<file path="src/rtl/lc3b_types.sv">
`default_nettype none
// ============================================================================
// Module      : lc3b_types (package)
// Description : Shared LC-3b word/line types and the memory arbiter state enum.
// Revision    : 1.0 - initial release
// ============================================================================
package lc3b_types;

    typedef logic [15:0]  lc3b_word;
    typedef logic [127:0] lc3b_8word;

    typedef enum logic [1:0] {
        IDLE    = 2'd0,
        GRANT_I = 2'd1,
        GRANT_D = 2'd2
    } arb_state_t;

endpackage
`default_nettype wire

</file>
<file path="src/rtl/arb_starve_ctr.sv">
`default_nettype none
// ============================================================================
// Module      : arb_starve_ctr
// Description : Saturating count of dcache grants taken while icache waits;
//               flags starvation at STARVE_LIMIT. Used under ARB_STARVE_GUARD_EN.
// Revision    : 1.0 - initial release
// ============================================================================
module arb_starve_ctr #(
    parameter int STARVE_LIMIT = 4
) (
    input  logic clk,
    input  logic rst,
    input  logic inc,
    input  logic clr,
    output logic starved
);

    localparam int              c_CW    = $clog2(STARVE_LIMIT + 1);
    localparam logic [c_CW-1:0] c_LIMIT = c_CW'(STARVE_LIMIT);

    logic [c_CW-1:0] r_count;

    always_ff @(posedge clk) begin
        if (rst) begin
            r_count <= '0;
        end else if (clr) begin
            r_count <= '0;
        end else if (inc && (r_count != c_LIMIT)) begin
            r_count <= r_count + c_CW'(1);
        end
    end

    assign starved = (r_count >= c_LIMIT);

endmodule
`default_nettype wire

</file>
<file path="src/rtl/mem_arbiter_ctrl.sv">
`default_nettype none
// ============================================================================
// Module      : mem_arbiter_ctrl
// Description : Arbitrates L1 icache/dcache line traffic onto a single L2 port,
//               dcache first; optional icache starvation guard via the
//               ARB_STARVE_GUARD_EN macro.
// Revision    : 1.0 - initial release
// ============================================================================
module mem_arbiter_ctrl
    import lc3b_types::*;
#(
    parameter int STARVE_LIMIT = 4
) (
    input  logic      clk,
    input  logic      rst,
    input  logic      icache_read,
    input  logic      dcache_read,
    input  logic      dcache_write,
    input  lc3b_word  icache_address,
    input  lc3b_word  dcache_address,
    input  lc3b_8word dcache_wdata,
    input  logic      pmem_resp,
    input  lc3b_8word pmem_rdata,
    output logic      icache_mem_resp,
    output logic      dcache_mem_resp,
    output lc3b_8word icache_rdata,
    output lc3b_8word dcache_rdata,
    output logic      pmem_read,
    output logic      pmem_write,
    output lc3b_word  pmem_address,
    output lc3b_8word pmem_wdata
);

    if (STARVE_LIMIT < 1) begin : g_bad_limit
        $error("STARVE_LIMIT must be at least 1");
    end

    arb_state_t r_state;
    arb_state_t w_next;
    logic       w_dreq;
    logic       w_take_d;

    assign w_dreq = dcache_read | dcache_write;

`ifdef ARB_STARVE_GUARD_EN
    logic w_starved;
    logic w_idle;

    assign w_idle   = (r_state == IDLE);
    // A starved icache overrides dcache priority for one arbitration.
    assign w_take_d = w_dreq & ~(icache_read & w_starved);

    arb_starve_ctr #(
        .STARVE_LIMIT (STARVE_LIMIT)
    ) u_starve_ctr (
        .clk     (clk),
        .rst     (rst),
        .inc     (w_idle & w_take_d & icache_read),
        .clr     (w_idle & (~icache_read | ~w_take_d)),
        .starved (w_starved)
    );
`else
    assign w_take_d = w_dreq;
`endif

    always_comb begin
        w_next = r_state;
        case (r_state)
            IDLE: begin
                if (w_take_d) begin
                    w_next = GRANT_D;
                end else if (icache_read) begin
                    w_next = GRANT_I;
                end
            end
            GRANT_I: if (pmem_resp | ~icache_read) w_next = IDLE;
            GRANT_D: if (pmem_resp | ~w_dreq)      w_next = IDLE;
            default: w_next = IDLE;
        endcase
    end

    always_ff @(posedge clk) begin
        if (rst) begin
            r_state <= IDLE;
        end else begin
            r_state <= w_next;
        end
    end

    always_comb begin
        pmem_read       = 1'b0;
        pmem_write      = 1'b0;
        pmem_address    = icache_address;
        icache_mem_resp = 1'b0;
        dcache_mem_resp = 1'b0;
        case (r_state)
            GRANT_I: begin
                pmem_read       = icache_read;
                icache_mem_resp = pmem_resp;
            end
            GRANT_D: begin
                pmem_address    = dcache_address;
                pmem_read       = dcache_read;
                pmem_write      = dcache_write & ~dcache_read;
                dcache_mem_resp = pmem_resp;
            end
            default: ;
        endcase
    end

    assign icache_rdata = pmem_rdata;
    assign dcache_rdata = pmem_rdata;
    assign pmem_wdata   = dcache_wdata;

endmodule
`default_nettype wire

</file>
<file path="config.mk">
export PLATFORM = asap7
export DESIGN_NAME = mem_arbiter_ctrl
export DESIGN_NICKNAME = d
export VERILOG_FILES = /design/src/rtl/lc3b_types.sv /design/src/rtl/arb_starve_ctr.sv /design/src/rtl/mem_arbiter_ctrl.sv
export SDC_FILE = /design/constraint.sdc
export NUM_CORES = 1
export LEC_CHECK = 0
export CELL_PAD_IN_SITES_DETAIL_PLACEMENT = 1
export CELL_PAD_IN_SITES_GLOBAL_PLACEMENT = 1
export CORE_AREA = 1 1 23.2 23.4
export CORNER = BC
export DETAILED_ROUTE_END_ITERATION = 8
export DIE_AREA = 0 0 24.2 24.4
export DONT_BUFFER_PORTS = 1
export GPL_TIMING_DRIVEN = 1
export PLACE_DENSITY_LB_ADDON = 0.2
export SYNTH_ARGS = -nofsm -noshare
export SYNTH_HDL_FRONTEND = slang
export SYNTH_SLANG_ARGS = --single-unit
</file>
<file path="constraint.sdc">
# times in ps, capacitances in fF
create_clock -name clk -period 400 [get_ports clk]
set_input_delay 80 -clock clk [delete_from_list [all_inputs] [get_ports clk]]
set_output_delay 80 -clock clk [all_outputs]
set_load 1 [all_outputs]
</file>
# Word-level counts from Yosys, hierarchy flattened

Cells that the tools add are included.

Equality and inequality tests: 5
Multiplexer cells: 10
Bitwise logic cells: 7
Reductions and logical operators: 2

Operator list:

| operator                                             | number |
|---|---|
| 2-to-1 mux 16 bit                                    | 1 |
| 2-to-1 mux 2 bit                                     | 4 |
| case mux 2 bit (3 select lines)                      | 1 |
| inequality test 2 bit (second input constant)        | 2 |
| 2-to-1 mux 1 bit                                     | 3 |
| inequality test 3 bit (second input constant)        | 1 |
| inverter 1 bit                                       | 3 |
| OR 1 bit                                             | 3 |
| AND reduction 3 bit                                  | 1 |
| equality test 2 x 1 -> 1 bit (second input constant) | 1 |
| equality test 2 bit (second input constant)          | 1 |
| logical NOT 2 bit                                    | 1 |
| case mux 1 bit (2 select lines)                      | 1 |
| AND 1 bit                                            | 1 |

Register bits: 2
Input port bits: 294
Output and inout port bits: 404
Word-level logic and storage cells: 25

# Depth between registers and ports, before layout

Gate-level depths: netlist of the first run.

Word-level depth: 5
Depth in mapped cells: 4
Mapped depth without buffers: 3

# Least setup slack after synthesis of the first run

OpenSTA, ideal clock, no wires.

Path kind: register to output
Start: register r_state[1]
End: output pmem_address[10]
Arrival time: 114.8 ps
Data required time: 320.0 ps
Path slack: 205.2 ps
Cell stages (with the launch flop): 5
Buffers on the path: 1
Path through: DFFHQNx1 INVx4 NAND2x2 BUFx6f AO21x2

Longest elaborated chain between the ends: 2

Ends and longest elaborated chain:

| element                  | line                   | RTL |
|---|---|---|
| start: declaration       | mem_arbiter_ctrl.sv:38 | `arb_state_t r_state;` |
| start signal: assignment | mem_arbiter_ctrl.sv:86 | `r_state <= w_next;` |
| equality test 2 bit      | mem_arbiter_ctrl.sv:96 | `case (r_state)` |
| 2-to-1 mux 16 bit        | mem_arbiter_ctrl.sv:96 |  |
| end: declaration         | mem_arbiter_ctrl.sv:30 | `output lc3b_word pmem_address,` |

No other way between the ends.

# Worst setup path after layout of the first run

Start: register r_state[1]
End: output pmem_address[9]

Same word-level chain as after synthesis.

==> results of run 1 <==
-- cell type report --
| type | count | area [µm²] |
|---|---|---|
| Tap cell | 164 | 4.78 |
| Multi-Input combinational cell | 44 | 4.17 |
| Inverter | 5 | 0.262 |
| Timing Repair Buffer | 1 | 0.146 |
| Fill cell | 1626 | 480 |
| Clock buffer | 3 | 0.525 |
| Sequential cell | 2 | 0.583 |
-- synthesized netlist by cell type --
master	count	area share, %
AND2x2	1	0.26
AND3x1	20	5.2
AND4x2	1	0.35
AO21x1	7	1.8
AO21x2	10	3.0
BUFx2	385	84
BUFx4f	1	0.35
BUFx6f	2	0.87
DFFHQNx1	2	1.7
INVx1	4	0.52
INVx4	1	0.26
NAND2x2	1	0.44
OA211x2	1	0.35
OA21x2	2	0.61
OAI21x1	1	0.35
-- where the power goes --
group / internal [mW] / switching, mW
Combinational: 0.0104 / 0.0110
Clock: 0.0336 / 0.00536
Sequential: 0.00813 / 0.00127
-- worst max-delay path, cell delays in order (launching register included) --
cell and delay (ps):
DFFHQNx1 52, INVx4 23, NAND2x2 43, AO21x2 27
-- per-layer routing --
| layer | share of wire (%) | up-vias |
|---|---|---|
| M4 | 24 | 503 |
| M3 | 18 | 153 |
| M5 | 28 | 239 |
| M6 | 11 | 36 |
| M1 | - | 200 |
| M2 | 14 | 320 |
| M7 | 4.4 | - |
-- worst max-delay path by stage --
stage               start               end  slack, ps  cells past startpoint
6_report       r_state[1]   pmem_address[9]        128                      3
5_1_grt        r_state[1]  pmem_address[11]        109                      3
4_1_cts        r_state[0]  pmem_address[11]        120                      2
3_5_place_dp   r_state[0]  pmem_address[11]        152                      2
3_3_place_gp   r_state[0]  pmem_address[11]        154                      2
2_1_floorplan  r_state[1]  pmem_address[10]        205                      4
-- cells by family after synthesis --
family	Yosys count
simple gates	23
compound gates	21
flops	2
buf+inv	393
-- cell usage in the layout (no fill, tap or decap) --
cell	count
AND3x1	20
AO21x2	10
AO21x1	7
INVx1	4
BUFx8	3
OA21x2	2
DFFHQNx1	2
INVx4	1
NAND2x2	1
AND2x2	1
OA211x2	1
OAI21x1	1
AND4x2	1
BUFx6f	1
==> metrics.txt, run 1 <==
# TYPE chip_impl_metric gauge
chip_impl_info{name="r2r_start",value="r_state[0]"} 1
chip_impl_metric{name="layoutNonFillerInstCount",unit=""} 219
chip_impl_metric{name="number_of_distinct_library_cells_after_synthesis",unit=""} 15
chip_impl_metric{name="max-slew-margin-rel",unit="%"} 68.1
chip_impl_metric{name="synth-warning-count",unit=""} 1
chip_impl_metric{name="final_design_area_no_fill",unit="µm²"} 10.5
chip_impl_metric{name="worst-r2r-cell-count",unit=""} 4
chip_impl_metric{name="holdPathStages",unit=""} 1
chip_impl_metric{name="gp_routability_congestion",unit=""} 0.504
chip_impl_info{name="min-delay-start",value="icache_read"} 1
chip_impl_info{name="dominant_combinational_cell_family_by_area_after_synthesis",value="buffers and inverters"} 1
chip_impl_metric{name="synth.ff_latch_count",unit=""} 2
chip_impl_metric{name="drv_slew",unit=""} 0
chip_impl_metric{name="synth-compound-area-share",unit="%"} 6.18
chip_impl_metric{name="post_cts.repair.setup_buffers",unit=""} 0
chip_impl_metric{name="vias",unit=""} 1451
chip_impl_info{name="top_register",value="r_state"} 1
chip_impl_metric{name="dr_wl_m4",unit="µm"} 308
chip_impl_metric{name="ratio_of_cells_with_drive_above_1_in_the_final_layout",unit="%"} 38.2
chip_impl_metric{name="grt_pass1_vias",unit=""} 1352
chip_impl_metric{name="syn-num-nets",unit=""} 733
chip_impl_metric{name="syn_to_final_growth",unit="%"} -68.7
chip_impl_metric{name="grtUsagem2",unit="%"} 1.81
chip_impl_metric{name="crit_path_max_fanout",unit=""} 19
chip_impl_metric{name="antenna_left",unit=""} 0
chip_impl_metric{name="post_synth_instance_area",unit="µm²"} 33.5
chip_impl_metric{name="starting_drc_count_in_detailed_routing",unit=""} 4
chip_impl_metric{name="count_of_cells_resized_by_post_cts_repair",unit=""} 0
chip_impl_metric{name="floorplan.io_pins",unit=""} 698
chip_impl_metric{name="grt.overflow.total",unit=""} 0
chip_impl_metric{name="crit_arrival",unit="ps"} 192
chip_impl_metric{name="portbufs",unit=""} 0
chip_impl_metric{name="synth-xor-area-share",unit="%"} 0
chip_impl_metric{name="numClockSinks",unit=""} 2
chip_impl_metric{name="timing.final.setup_violations",unit=""} 0
chip_impl_metric{name="hold-worst-slack",unit="ps"} 49.6
chip_impl_metric{name="cts_hold_buf",unit=""} 0
chip_impl_metric{name="antenna_cells_inserted",unit=""} 0
chip_impl_metric{name="worst_slack",unit="ps"} 128
chip_impl_metric{name="cts.path.max_buffers",unit=""} 2
chip_impl_metric{name="grt_max_degree",unit=""} 20
chip_impl_metric{name="worst-r2r-setup-slack",unit="ps"} 238
chip_impl_metric{name="detail_route.wl_per_cell",unit="µm"} 5.98
chip_impl_info{name="min_path_type",value="in -> reg"} 1
chip_impl_info{name="timing.critical_path.to_type",value="output port"} 1
chip_impl_metric{name="tritoncts.num_buffers",unit=""} 3
chip_impl_metric{name="num_rows",unit=""} 82
chip_impl_metric{name="min_period_over_period",unit="%"} 68.0
chip_impl_info{name="timing_worst_setup_path_type",value="reg -> out"} 1
chip_impl_metric{name="layout.nets",unit=""} 351
chip_impl_metric{name="m3RoutedLength",unit="µm"} 241
chip_impl_metric{name="final_core_utilization",unit="%"} 2.14
chip_impl_info{name="crit_path_start_kind",value="flop"} 1
chip_impl_metric{name="number_of_maximum_capacitance_constraint_violations",unit=""} 0
chip_impl_metric{name="syn-instance-count",unit=""} 439
chip_impl_metric{name="design.die.area",unit="µm²"} 590
chip_impl_info{name="layout_top_registers",value="r_state: 2 flops"} 1
chip_impl_metric{name="synth_seq_area_share",unit="%"} 1.74
chip_impl_metric{name="clk_transition_reported_paths",unit="ps"} 6
chip_impl_metric{name="vias_per_cell",unit=""} 6.63
chip_impl_metric{name="fmax",unit="MHz"} 3680
chip_impl_metric{name="use_m4",unit="%"} 2.73
chip_impl_info{name="worst_r2r_endpoint",value="r_state[0]"} 1
chip_impl_metric{name="fin_setup_tns",unit="ps"} 0
chip_impl_metric{name="start_util",unit="%"} 6.83
chip_impl_info{name="cts_root_buffer",value="BUFx8"} 1
chip_impl_metric{name="largest_register_ffs",unit=""} 2
chip_impl_metric{name="post-route-min-period",unit="ps"} 272
chip_impl_metric{name="die-width",unit="µm"} 24.2
chip_impl_metric{name="grt_first_pass_wirelength",unit="µm"} 1440
chip_impl_metric{name="synth_simple_gate_area_share",unit="%"} 6.27
chip_impl_info{name="rsz_0062_raised_after_global_routing",value="false"} 1
chip_impl_metric{name="synth-adder-area-share",unit="%"} 0
chip_impl_info{name="tritoncts_clock_tree",value="done"} 1
chip_impl_metric{name="firstDrtPassIters",unit=""} 2
chip_impl_metric{name="power.static_leakage",unit="nW"} 4.07
chip_impl_info{name="status",value="complete, no violations"} 1
chip_impl_metric{name="worst-endpoint-required",unit="ps"} 320
chip_impl_metric{name="detail_route.drc_violations",unit=""} 0
chip_impl_info{name="worst_hold_path.endpoint",value="r_state[0]"} 1
chip_impl_metric{name="chipHeight",unit="µm"} 24.4
chip_impl_metric{name="worst_skew_pair_later_pin_latency",unit="ps"} 30
chip_impl_metric{name="syn_area_per_cell",unit="µm²"} 0.0763
chip_impl_metric{name="post-place-ws",unit="ps"} 152
chip_impl_metric{name="cellPowerDensity",unit="nW/µm²"} 6670
chip_impl_metric{name="dpl.hpwl",unit="µm"} 1070
chip_impl_metric{name="hold_viol_final",unit=""} 0
chip_impl_metric{name="coreArea",unit="µm²"} 490
chip_impl_metric{name="gr-usage-all-layers",unit="%"} 2.33
chip_impl_metric{name="clock_tree.htree_level_count",unit=""} 1
chip_impl_metric{name="skew",unit="ps"} 0.242
chip_impl_info{name="grt.busiest_layer",value="M5"} 1
chip_impl_metric{name="placed_cells_incl_taps",unit=""} 216
chip_impl_metric{name="place_area",unit="µm²"} 9.94
chip_impl_metric{name="m3_usage",unit="%"} 2.02
chip_impl_metric{name="m2Wirelength",unit="µm"} 183
chip_impl_metric{name="tightestPinTransition",unit="ps"} 102
chip_impl_metric{name="power",unit="mW"} 0.0698
chip_impl_metric{name="vdd_drop_max",unit="mV"} 0.879
chip_impl_metric{name="wirelength",unit="µm"} 1310
Note: power is estimated with default switching activity, not from simulation.
==> run 2: changes to the inputs <==
clock period = 280 ps   (was 400 ps; I/O delays follow)
==> run 2 against run 1 <==
Net effect:
- routed wire length up 0.31%
- clock skew about the same
- critical endpoint is now pmem_address[10]
- largest cell class unchanged
- via count down 1.4%
- design area up 2.8%
- sequential share of layout area down 0.15 points
- critical path depth up 1
- global-route usage about the same
- cell count up 1.8%
==> metrics.txt, run 2 (synthesized netlist as in run 1, its figures left out) <==
# TYPE chip_impl_metric gauge
chip_impl_metric{name="portbufs",unit=""} 0
chip_impl_metric{name="regArea",unit="µm²"} 0.583
chip_impl_info{name="top_register",value="r_state"} 1
chip_impl_metric{name="num_rows",unit=""} 82
chip_impl_metric{name="grt_first_pass_wirelength",unit="µm"} 1460
chip_impl_metric{name="crit_path_max_fanout",unit=""} 12
chip_impl_metric{name="final_core_utilization",unit="%"} 2.20
chip_impl_metric{name="m3RoutedLength",unit="µm"} 252
chip_impl_metric{name="start_util",unit="%"} 6.83
chip_impl_info{name="most-common-layout-cells",value="AND3x1, AO21x2, AO21x1"} 1
chip_impl_metric{name="detail_route.drc_violations",unit=""} 0
chip_impl_metric{name="worst_slack",unit="ps"} 50.5
chip_impl_info{name="timing_worst_setup_path_type",value="reg -> out"} 1
chip_impl_metric{name="syn_to_final_growth",unit="%"} -67.9
chip_impl_metric{name="clock_tree.htree_level_count",unit=""} 1
chip_impl_info{name="worst_r2r_endpoint",value="r_state[0]"} 1
chip_impl_info{name="worstSetupEndpoint",value="pmem_address[10]"} 1
chip_impl_metric{name="hold_viol_final",unit=""} 0
chip_impl_metric{name="antenna_cells_inserted",unit=""} 0
chip_impl_metric{name="grt_pass1_vias",unit=""} 1380
chip_impl_metric{name="ratio_of_cells_with_drive_above_1_in_the_final_layout",unit="%"} 42.4
chip_impl_metric{name="vias",unit=""} 1430
chip_impl_metric{name="max-slew-margin-rel",unit="%"} 79.0
chip_impl_metric{name="post-route-min-period",unit="ps"} 230
chip_impl_metric{name="post-place-ws",unit="ps"} 79.5
chip_impl_metric{name="numClockSinks",unit=""} 2
chip_impl_metric{name="crit_arrival",unit="ps"} 174
chip_impl_metric{name="power.static_leakage",unit="nW"} 4.31
chip_impl_info{name="rsz_0062_raised_after_global_routing",value="false"} 1
chip_impl_metric{name="cts.path.max_buffers",unit=""} 2
chip_impl_metric{name="cts_hold_buf",unit=""} 0
chip_impl_metric{name="power",unit="mW"} 0.102
chip_impl_metric{name="area_of_combinational_cells_with_multiple_inputs",unit="µm²"} 4.17
chip_impl_metric{name="layout.nets",unit=""} 355
chip_impl_metric{name="design.die.area",unit="µm²"} 590
chip_impl_metric{name="tritoncts.num_buffers",unit=""} 3
chip_impl_metric{name="count_of_cells_resized_by_post_cts_repair",unit=""} 0
chip_impl_metric{name="die-width",unit="µm"} 24.2
chip_impl_metric{name="gp_routability_congestion",unit=""} 0.504
chip_impl_metric{name="min_period_over_period",unit="%"} 82.0
chip_impl_info{name="critPathLaunch",value="r_state[1]"} 1
chip_impl_metric{name="tightestPinTransition",unit="ps"} 67.2
chip_impl_metric{name="number_of_maximum_capacitance_constraint_violations",unit=""} 0
chip_impl_metric{name="skew",unit="ps"} 0.232
chip_impl_info{name="r2r_start",value="r_state[0]"} 1
chip_impl_info{name="layout_top_registers",value="r_state: 2 flops"} 1
chip_impl_metric{name="clk_transition_reported_paths",unit="ps"} 6
chip_impl_metric{name="place_area",unit="µm²"} 10.2
chip_impl_metric{name="starting_drc_count_in_detailed_routing",unit=""} 5
chip_impl_metric{name="final_design_area_no_fill",unit="µm²"} 10.8
chip_impl_metric{name="worst_skew_pair_later_pin_latency",unit="ps"} 30
chip_impl_metric{name="worst-endpoint-required",unit="ps"} 224
chip_impl_info{name="tritoncts_clock_tree",value="done"} 1
chip_impl_metric{name="dpl.hpwl",unit="µm"} 1100
chip_impl_metric{name="worst-r2r-setup-slack",unit="ps"} 129
chip_impl_info{name="status",value="complete, no violations"} 1
chip_impl_info{name="crit_path_start_kind",value="flop"} 1
chip_impl_metric{name="vias_per_cell",unit=""} 6.41
chip_impl_metric{name="m2Wirelength",unit="µm"} 173
chip_impl_metric{name="drv_slew",unit=""} 0
chip_impl_metric{name="power.net_switching",unit="mW"} 0.0258
chip_impl_metric{name="antenna_left",unit=""} 0
chip_impl_metric{name="chipHeight",unit="µm"} 24.4
chip_impl_metric{name="largest_register_ffs",unit=""} 2
chip_impl_metric{name="swShare",unit="%"} 25.3
chip_impl_metric{name="dr_wl_m4",unit="µm"} 311
chip_impl_metric{name="wirelength",unit="µm"} 1310
chip_impl_metric{name="worst-r2r-cell-count",unit=""} 4
chip_impl_metric{name="post_cts.repair.setup_buffers",unit=""} 0
chip_impl_metric{name="floorplan.io_pins",unit=""} 698
chip_impl_metric{name="power_frac_seq",unit="%"} 12.9
chip_impl_metric{name="grt.overflow.total",unit=""} 0
chip_impl_metric{name="cellPowerDensity",unit="nW/µm²"} 9480
chip_impl_info{name="most_common_cell_after_layout_fill_and_taps_aside",value="AND3x1"} 1
chip_impl_metric{name="grt_max_degree",unit=""} 13
chip_impl_metric{name="internal_power",unit="mW"} 0.0761
chip_impl_info{name="timing.critical_path.to_type",value="output port"} 1
chip_impl_metric{name="vdd_drop_max",unit="mV"} 1.07
chip_impl_metric{name="firstDrtPassIters",unit=""} 3
chip_impl_metric{name="coreArea",unit="µm²"} 490
chip_impl_metric{name="fin_setup_tns",unit="ps"} 0
chip_impl_metric{name="combPwrFrac",unit="%"} 32.4
chip_impl_info{name="min_path_type",value="in -> reg"} 1
chip_impl_info{name="cts_root_buffer",value="BUFx8"} 1
chip_impl_metric{name="fmax",unit="MHz"} 4360
chip_impl_metric{name="gr-usage-all-layers",unit="%"} 2.35
chip_impl_metric{name="nFillCells",unit=""} 1630
chip_impl_metric{name="p_clk_share",unit="%"} 54.7
chip_impl_metric{name="detail_route.wl_per_cell",unit="µm"} 5.89
chip_impl_metric{name="timing.final.setup_violations",unit=""} 0
## run 2: worst max-delay path: stages, from the launching register on
cell and delay [ps]:
DFFHQNx1 51, INVx4 21, BUFx3 26, AND3x1 23, AO21x2 13
## run 2: area by class of cell
cell class	instances	area share, %
Multi-Input combinational cell	44	38.8
Clock buffer	3	4.88
Timing Repair Buffer	5	4.07
Tap cell	164	44.4
Inverter	5	2.44
Sequential cell	2	5.42
## run 2: power by group through the flow
stage / logic (mW) / registers [mW] / clock network [mW]
after detailed placement: 0.0347 / 0.0134 / 0
final: 0.0330 / 0.0131 / 0.0558
after CTS: 0.0348 / 0.0132 / 0.0559
after global placement: 0.0348 / 0.0134 / 0
after floorplan: 0.160 / 0.0130 / 0
after global routing: 0.0358 / 0.0133 / 0.0571
## run 2: how the worst min path moves through the flow
stage                            from          to  slack [ps]  depth (start not counted)
after floorplan            r_state[1]  r_state[0]          50                          1
after global placement     r_state[1]  r_state[0]          53                          1
final                     icache_read  r_state[0]          26                          1
after detailed placement   r_state[1]  r_state[0]          53                          1
after CTS                 icache_read  r_state[0]          26                          1
after global routing      icache_read  r_state[0]          26                          1
## run 2: metrics by stage
stage / hold slack (ps) / cells
after floorplan: 50.5 / 439
after global placement: 53.1 / 220
after detailed placement: 53.4 / 220
after CTS: 26.0 / 223
after global routing: 25.8 / 223
final: 26.1 / 223
## run 2: layer usage
layer | GRT usage [%] | part of all wire, % | up-vias
M7 | 0.995 | 4.3 | -
M6 | 2.88 | 11 | 24
M5 | 3.55 | 28 | 242
M4 | 2.71 | 24 | 503
M3 | 2.16 | 19 | 139
M2 | 1.74 | 13 | 314
M1 | - | - | 208
==> run 3: changes to the inputs <==
clock period = 240 ps   (was 280 ps; I/O delays follow)
==> run 3 against run 2 <==
Net effect:
- design area rose by 1.6%
- hold slack lost 8.0 ps
- register-to-register slack got worse by 40 ps
- sequential power grew 18%
- combinational power up 21%
==> metrics.txt, run 3 (synthesized netlist as in run 1, its figures left out) <==
# TYPE chip_impl_metric gauge
chip_impl_metric{name="number_of_maximum_capacitance_constraint_violations",unit=""} 0
chip_impl_metric{name="floorplan.io_pins",unit=""} 698
chip_impl_metric{name="dpl.hpwl",unit="µm"} 1110
chip_impl_metric{name="cellPowerDensity",unit="nW/µm²"} 11000
chip_impl_info{name="most_common_cell_after_layout_fill_and_taps_aside",value="AND3x1"} 1
chip_impl_info{name="worst_r2r_endpoint",value="r_state[0]"} 1
chip_impl_metric{name="worst-r2r-setup-slack",unit="ps"} 89
chip_impl_info{name="min_path_type",value="in -> reg"} 1
chip_impl_metric{name="detail_route.wl_per_cell",unit="µm"} 5.91
chip_impl_metric{name="worst-endpoint-required",unit="ps"} 192
chip_impl_metric{name="tightestPinTransition",unit="ps"} 79.1
chip_impl_metric{name="hold_viol_final",unit=""} 0
chip_impl_metric{name="tritoncts.num_buffers",unit=""} 3
chip_impl_metric{name="count_of_cells_resized_by_post_cts_repair",unit=""} 0
chip_impl_metric{name="final_design_area_no_fill",unit="µm²"} 10.9
chip_impl_metric{name="power.static_leakage",unit="nW"} 4.61
chip_impl_metric{name="critical_path_buf_inv_count",unit=""} 2
chip_impl_metric{name="numClockSinks",unit=""} 2
chip_impl_metric{name="grt_first_pass_wirelength",unit="µm"} 1460
chip_impl_metric{name="chipHeight",unit="µm"} 24.4
chip_impl_metric{name="post_cts.repair.setup_buffers",unit=""} 0
chip_impl_metric{name="gp_routability_congestion",unit=""} 0.504
chip_impl_metric{name="portbufs",unit=""} 0
chip_impl_metric{name="vias_per_cell",unit=""} 6.67
chip_impl_info{name="worst_path_max_delay_cell",value="DFFHQNx1"} 1
chip_impl_metric{name="dr_wl_m4",unit="µm"} 316
chip_impl_metric{name="m3RoutedLength",unit="µm"} 257
chip_impl_metric{name="layout.nets",unit=""} 355
chip_impl_metric{name="design.die.area",unit="µm²"} 590
chip_impl_info{name="rsz_0062_raised_after_global_routing",value="false"} 1
chip_impl_info{name="critical-path-top-delay-family",value="flip-flops"} 1
chip_impl_metric{name="max-slew-margin-rel",unit="%"} 75.3
chip_impl_metric{name="cts_hold_buf",unit=""} 0
chip_impl_info{name="critical_path.cell_chain",value="BUFx6f -> INVx1 -> AND3x1 -> AO21x1"} 1
chip_impl_metric{name="ratio_of_cells_with_drive_above_1_in_the_final_layout",unit="%"} 42.4
chip_impl_info{name="timing.critical_path.to_type",value="output port"} 1
chip_impl_metric{name="clock_tree.htree_level_count",unit=""} 1
chip_impl_metric{name="grt.overflow.total",unit=""} 0
chip_impl_metric{name="start_util",unit="%"} 6.83
chip_impl_metric{name="firstDrtPassIters",unit=""} 2
chip_impl_metric{name="starting_drc_count_in_detailed_routing",unit=""} 2
chip_impl_metric{name="antenna_cells_inserted",unit=""} 0
chip_impl_metric{name="placed_cells_incl_taps",unit=""} 220
chip_impl_metric{name="syn_to_final_growth",unit="%"} -67.3
chip_impl_info{name="cts_root_buffer",value="BUFx8"} 1
chip_impl_info{name="r2r_start",value="r_state[0]"} 1
chip_impl_metric{name="crit_arrival",unit="ps"} 166
chip_impl_metric{name="vias",unit=""} 1487
chip_impl_metric{name="crit_path_max_fanout",unit=""} 10
chip_impl_metric{name="fmax",unit="MHz"} 4670
chip_impl_info{name="tritoncts_clock_tree",value="done"} 1
chip_impl_metric{name="min_period_over_period",unit="%"} 89.3
chip_impl_metric{name="critical-path-max-stage-delay",unit="ps"} 60
chip_impl_info{name="worst_hold_path.endpoint",value="r_state[0]"} 1
chip_impl_metric{name="largest_register_ffs",unit=""} 2
chip_impl_info{name="min-delay-start",value="icache_read"} 1
chip_impl_metric{name="clk_transition_reported_paths",unit="ps"} 6
chip_impl_metric{name="worst_skew_pair_later_pin_latency",unit="ps"} 30
chip_impl_metric{name="drv_slew",unit=""} 0
chip_impl_metric{name="fin_setup_tns",unit="ps"} 0
chip_impl_info{name="layout_top_registers",value="r_state: 2 flops"} 1
chip_impl_info{name="top_register",value="r_state"} 1
chip_impl_info{name="most-common-layout-cells",value="AND3x1, AO21x2, AO21x1"} 1
chip_impl_metric{name="grt_pass1_vias",unit=""} 1366
chip_impl_metric{name="num_rows",unit=""} 82
chip_impl_info{name="status",value="complete, no violations"} 1
chip_impl_metric{name="place_area",unit="µm²"} 10.4
chip_impl_metric{name="layoutNonFillerInstCount",unit=""} 223
chip_impl_metric{name="detail_route.drc_violations",unit=""} 0
chip_impl_metric{name="m2Wirelength",unit="µm"} 170
chip_impl_metric{name="cts.path.max_buffers",unit=""} 2
chip_impl_metric{name="worst-r2r-cell-count",unit=""} 4
chip_impl_metric{name="grt_max_degree",unit=""} 13
chip_impl_info{name="critPathLaunch",value="r_state[0]"} 1
chip_impl_metric{name="wirelength",unit="µm"} 1320
chip_impl_info{name="timing_worst_setup_path_type",value="reg -> out"} 1
chip_impl_metric{name="gr-usage-all-layers",unit="%"} 2.35
chip_impl_metric{name="die-width",unit="µm"} 24.2
chip_impl_metric{name="antenna_left",unit=""} 0
chip_impl_info{name="crit_path_start_kind",value="flop"} 1
chip_impl_metric{name="skew",unit="ps"} 0.248
chip_impl_metric{name="post-route-min-period",unit="ps"} 214
chip_impl_metric{name="timing.final.setup_violations",unit=""} 0
chip_impl_metric{name="coreArea",unit="µm²"} 490
chip_impl_metric{name="vdd_drop_max",unit="mV"} 1.24
chip_impl_metric{name="holdPathStages",unit=""} 1
run 3: worst max-delay path by stage:
stage                            end  slack (ps)  cells past startpoint
global placement           pmem_read          53                      4
floorplan           pmem_address[10]          77                      4
CTS                        pmem_read          20                      4
detailed placement         pmem_read          52                      4
finish                     pmem_read          26                      4
global route         pmem_address[8]          16                      4
run 3: where the power goes:
part | internal (mW) | switching, mW
logic | 0.0205 | 0.0193
clock network | 0.0561 | 0.00916
registers | 0.0135 | 0.00189
total | 0.0901 | 0.0304
run 3: cell type report:
class / instances / area [µm²]
inverter: 5 / 0.262
tap: 164 / 4.78
clock buffer: 3 / 0.525
sequential: 2 / 0.583
multi-input combinational: 44 / 4.17
timing repair buffer: 5 / 0.612
fill: 1637 / 479
run 3: stage by stage:
step	worst slack (ps)	power, mW	hold slack, ps	util (%)
after floorplan	77.2	0.202	48.8	-
after global placement	53.1	0.0577	49.0	2.12
after detailed placement	52.5	0.0577	49.1	2.12
after CTS	20.3	0.123	18.0	2.23
after global routing	15.8	0.125	17.8	2.23
final	25.7	0.120	18.1	2.23
run 3: layer usage:
layer	up-vias	part of all wire [%]	global-route usage, %
M2	333	13	1.74
M3	154	19	2.13
M1	208	-	-
M7	-	4.4	0.995
M5	244	28	3.59
M4	510	24	2.79
M6	38	11	2.81
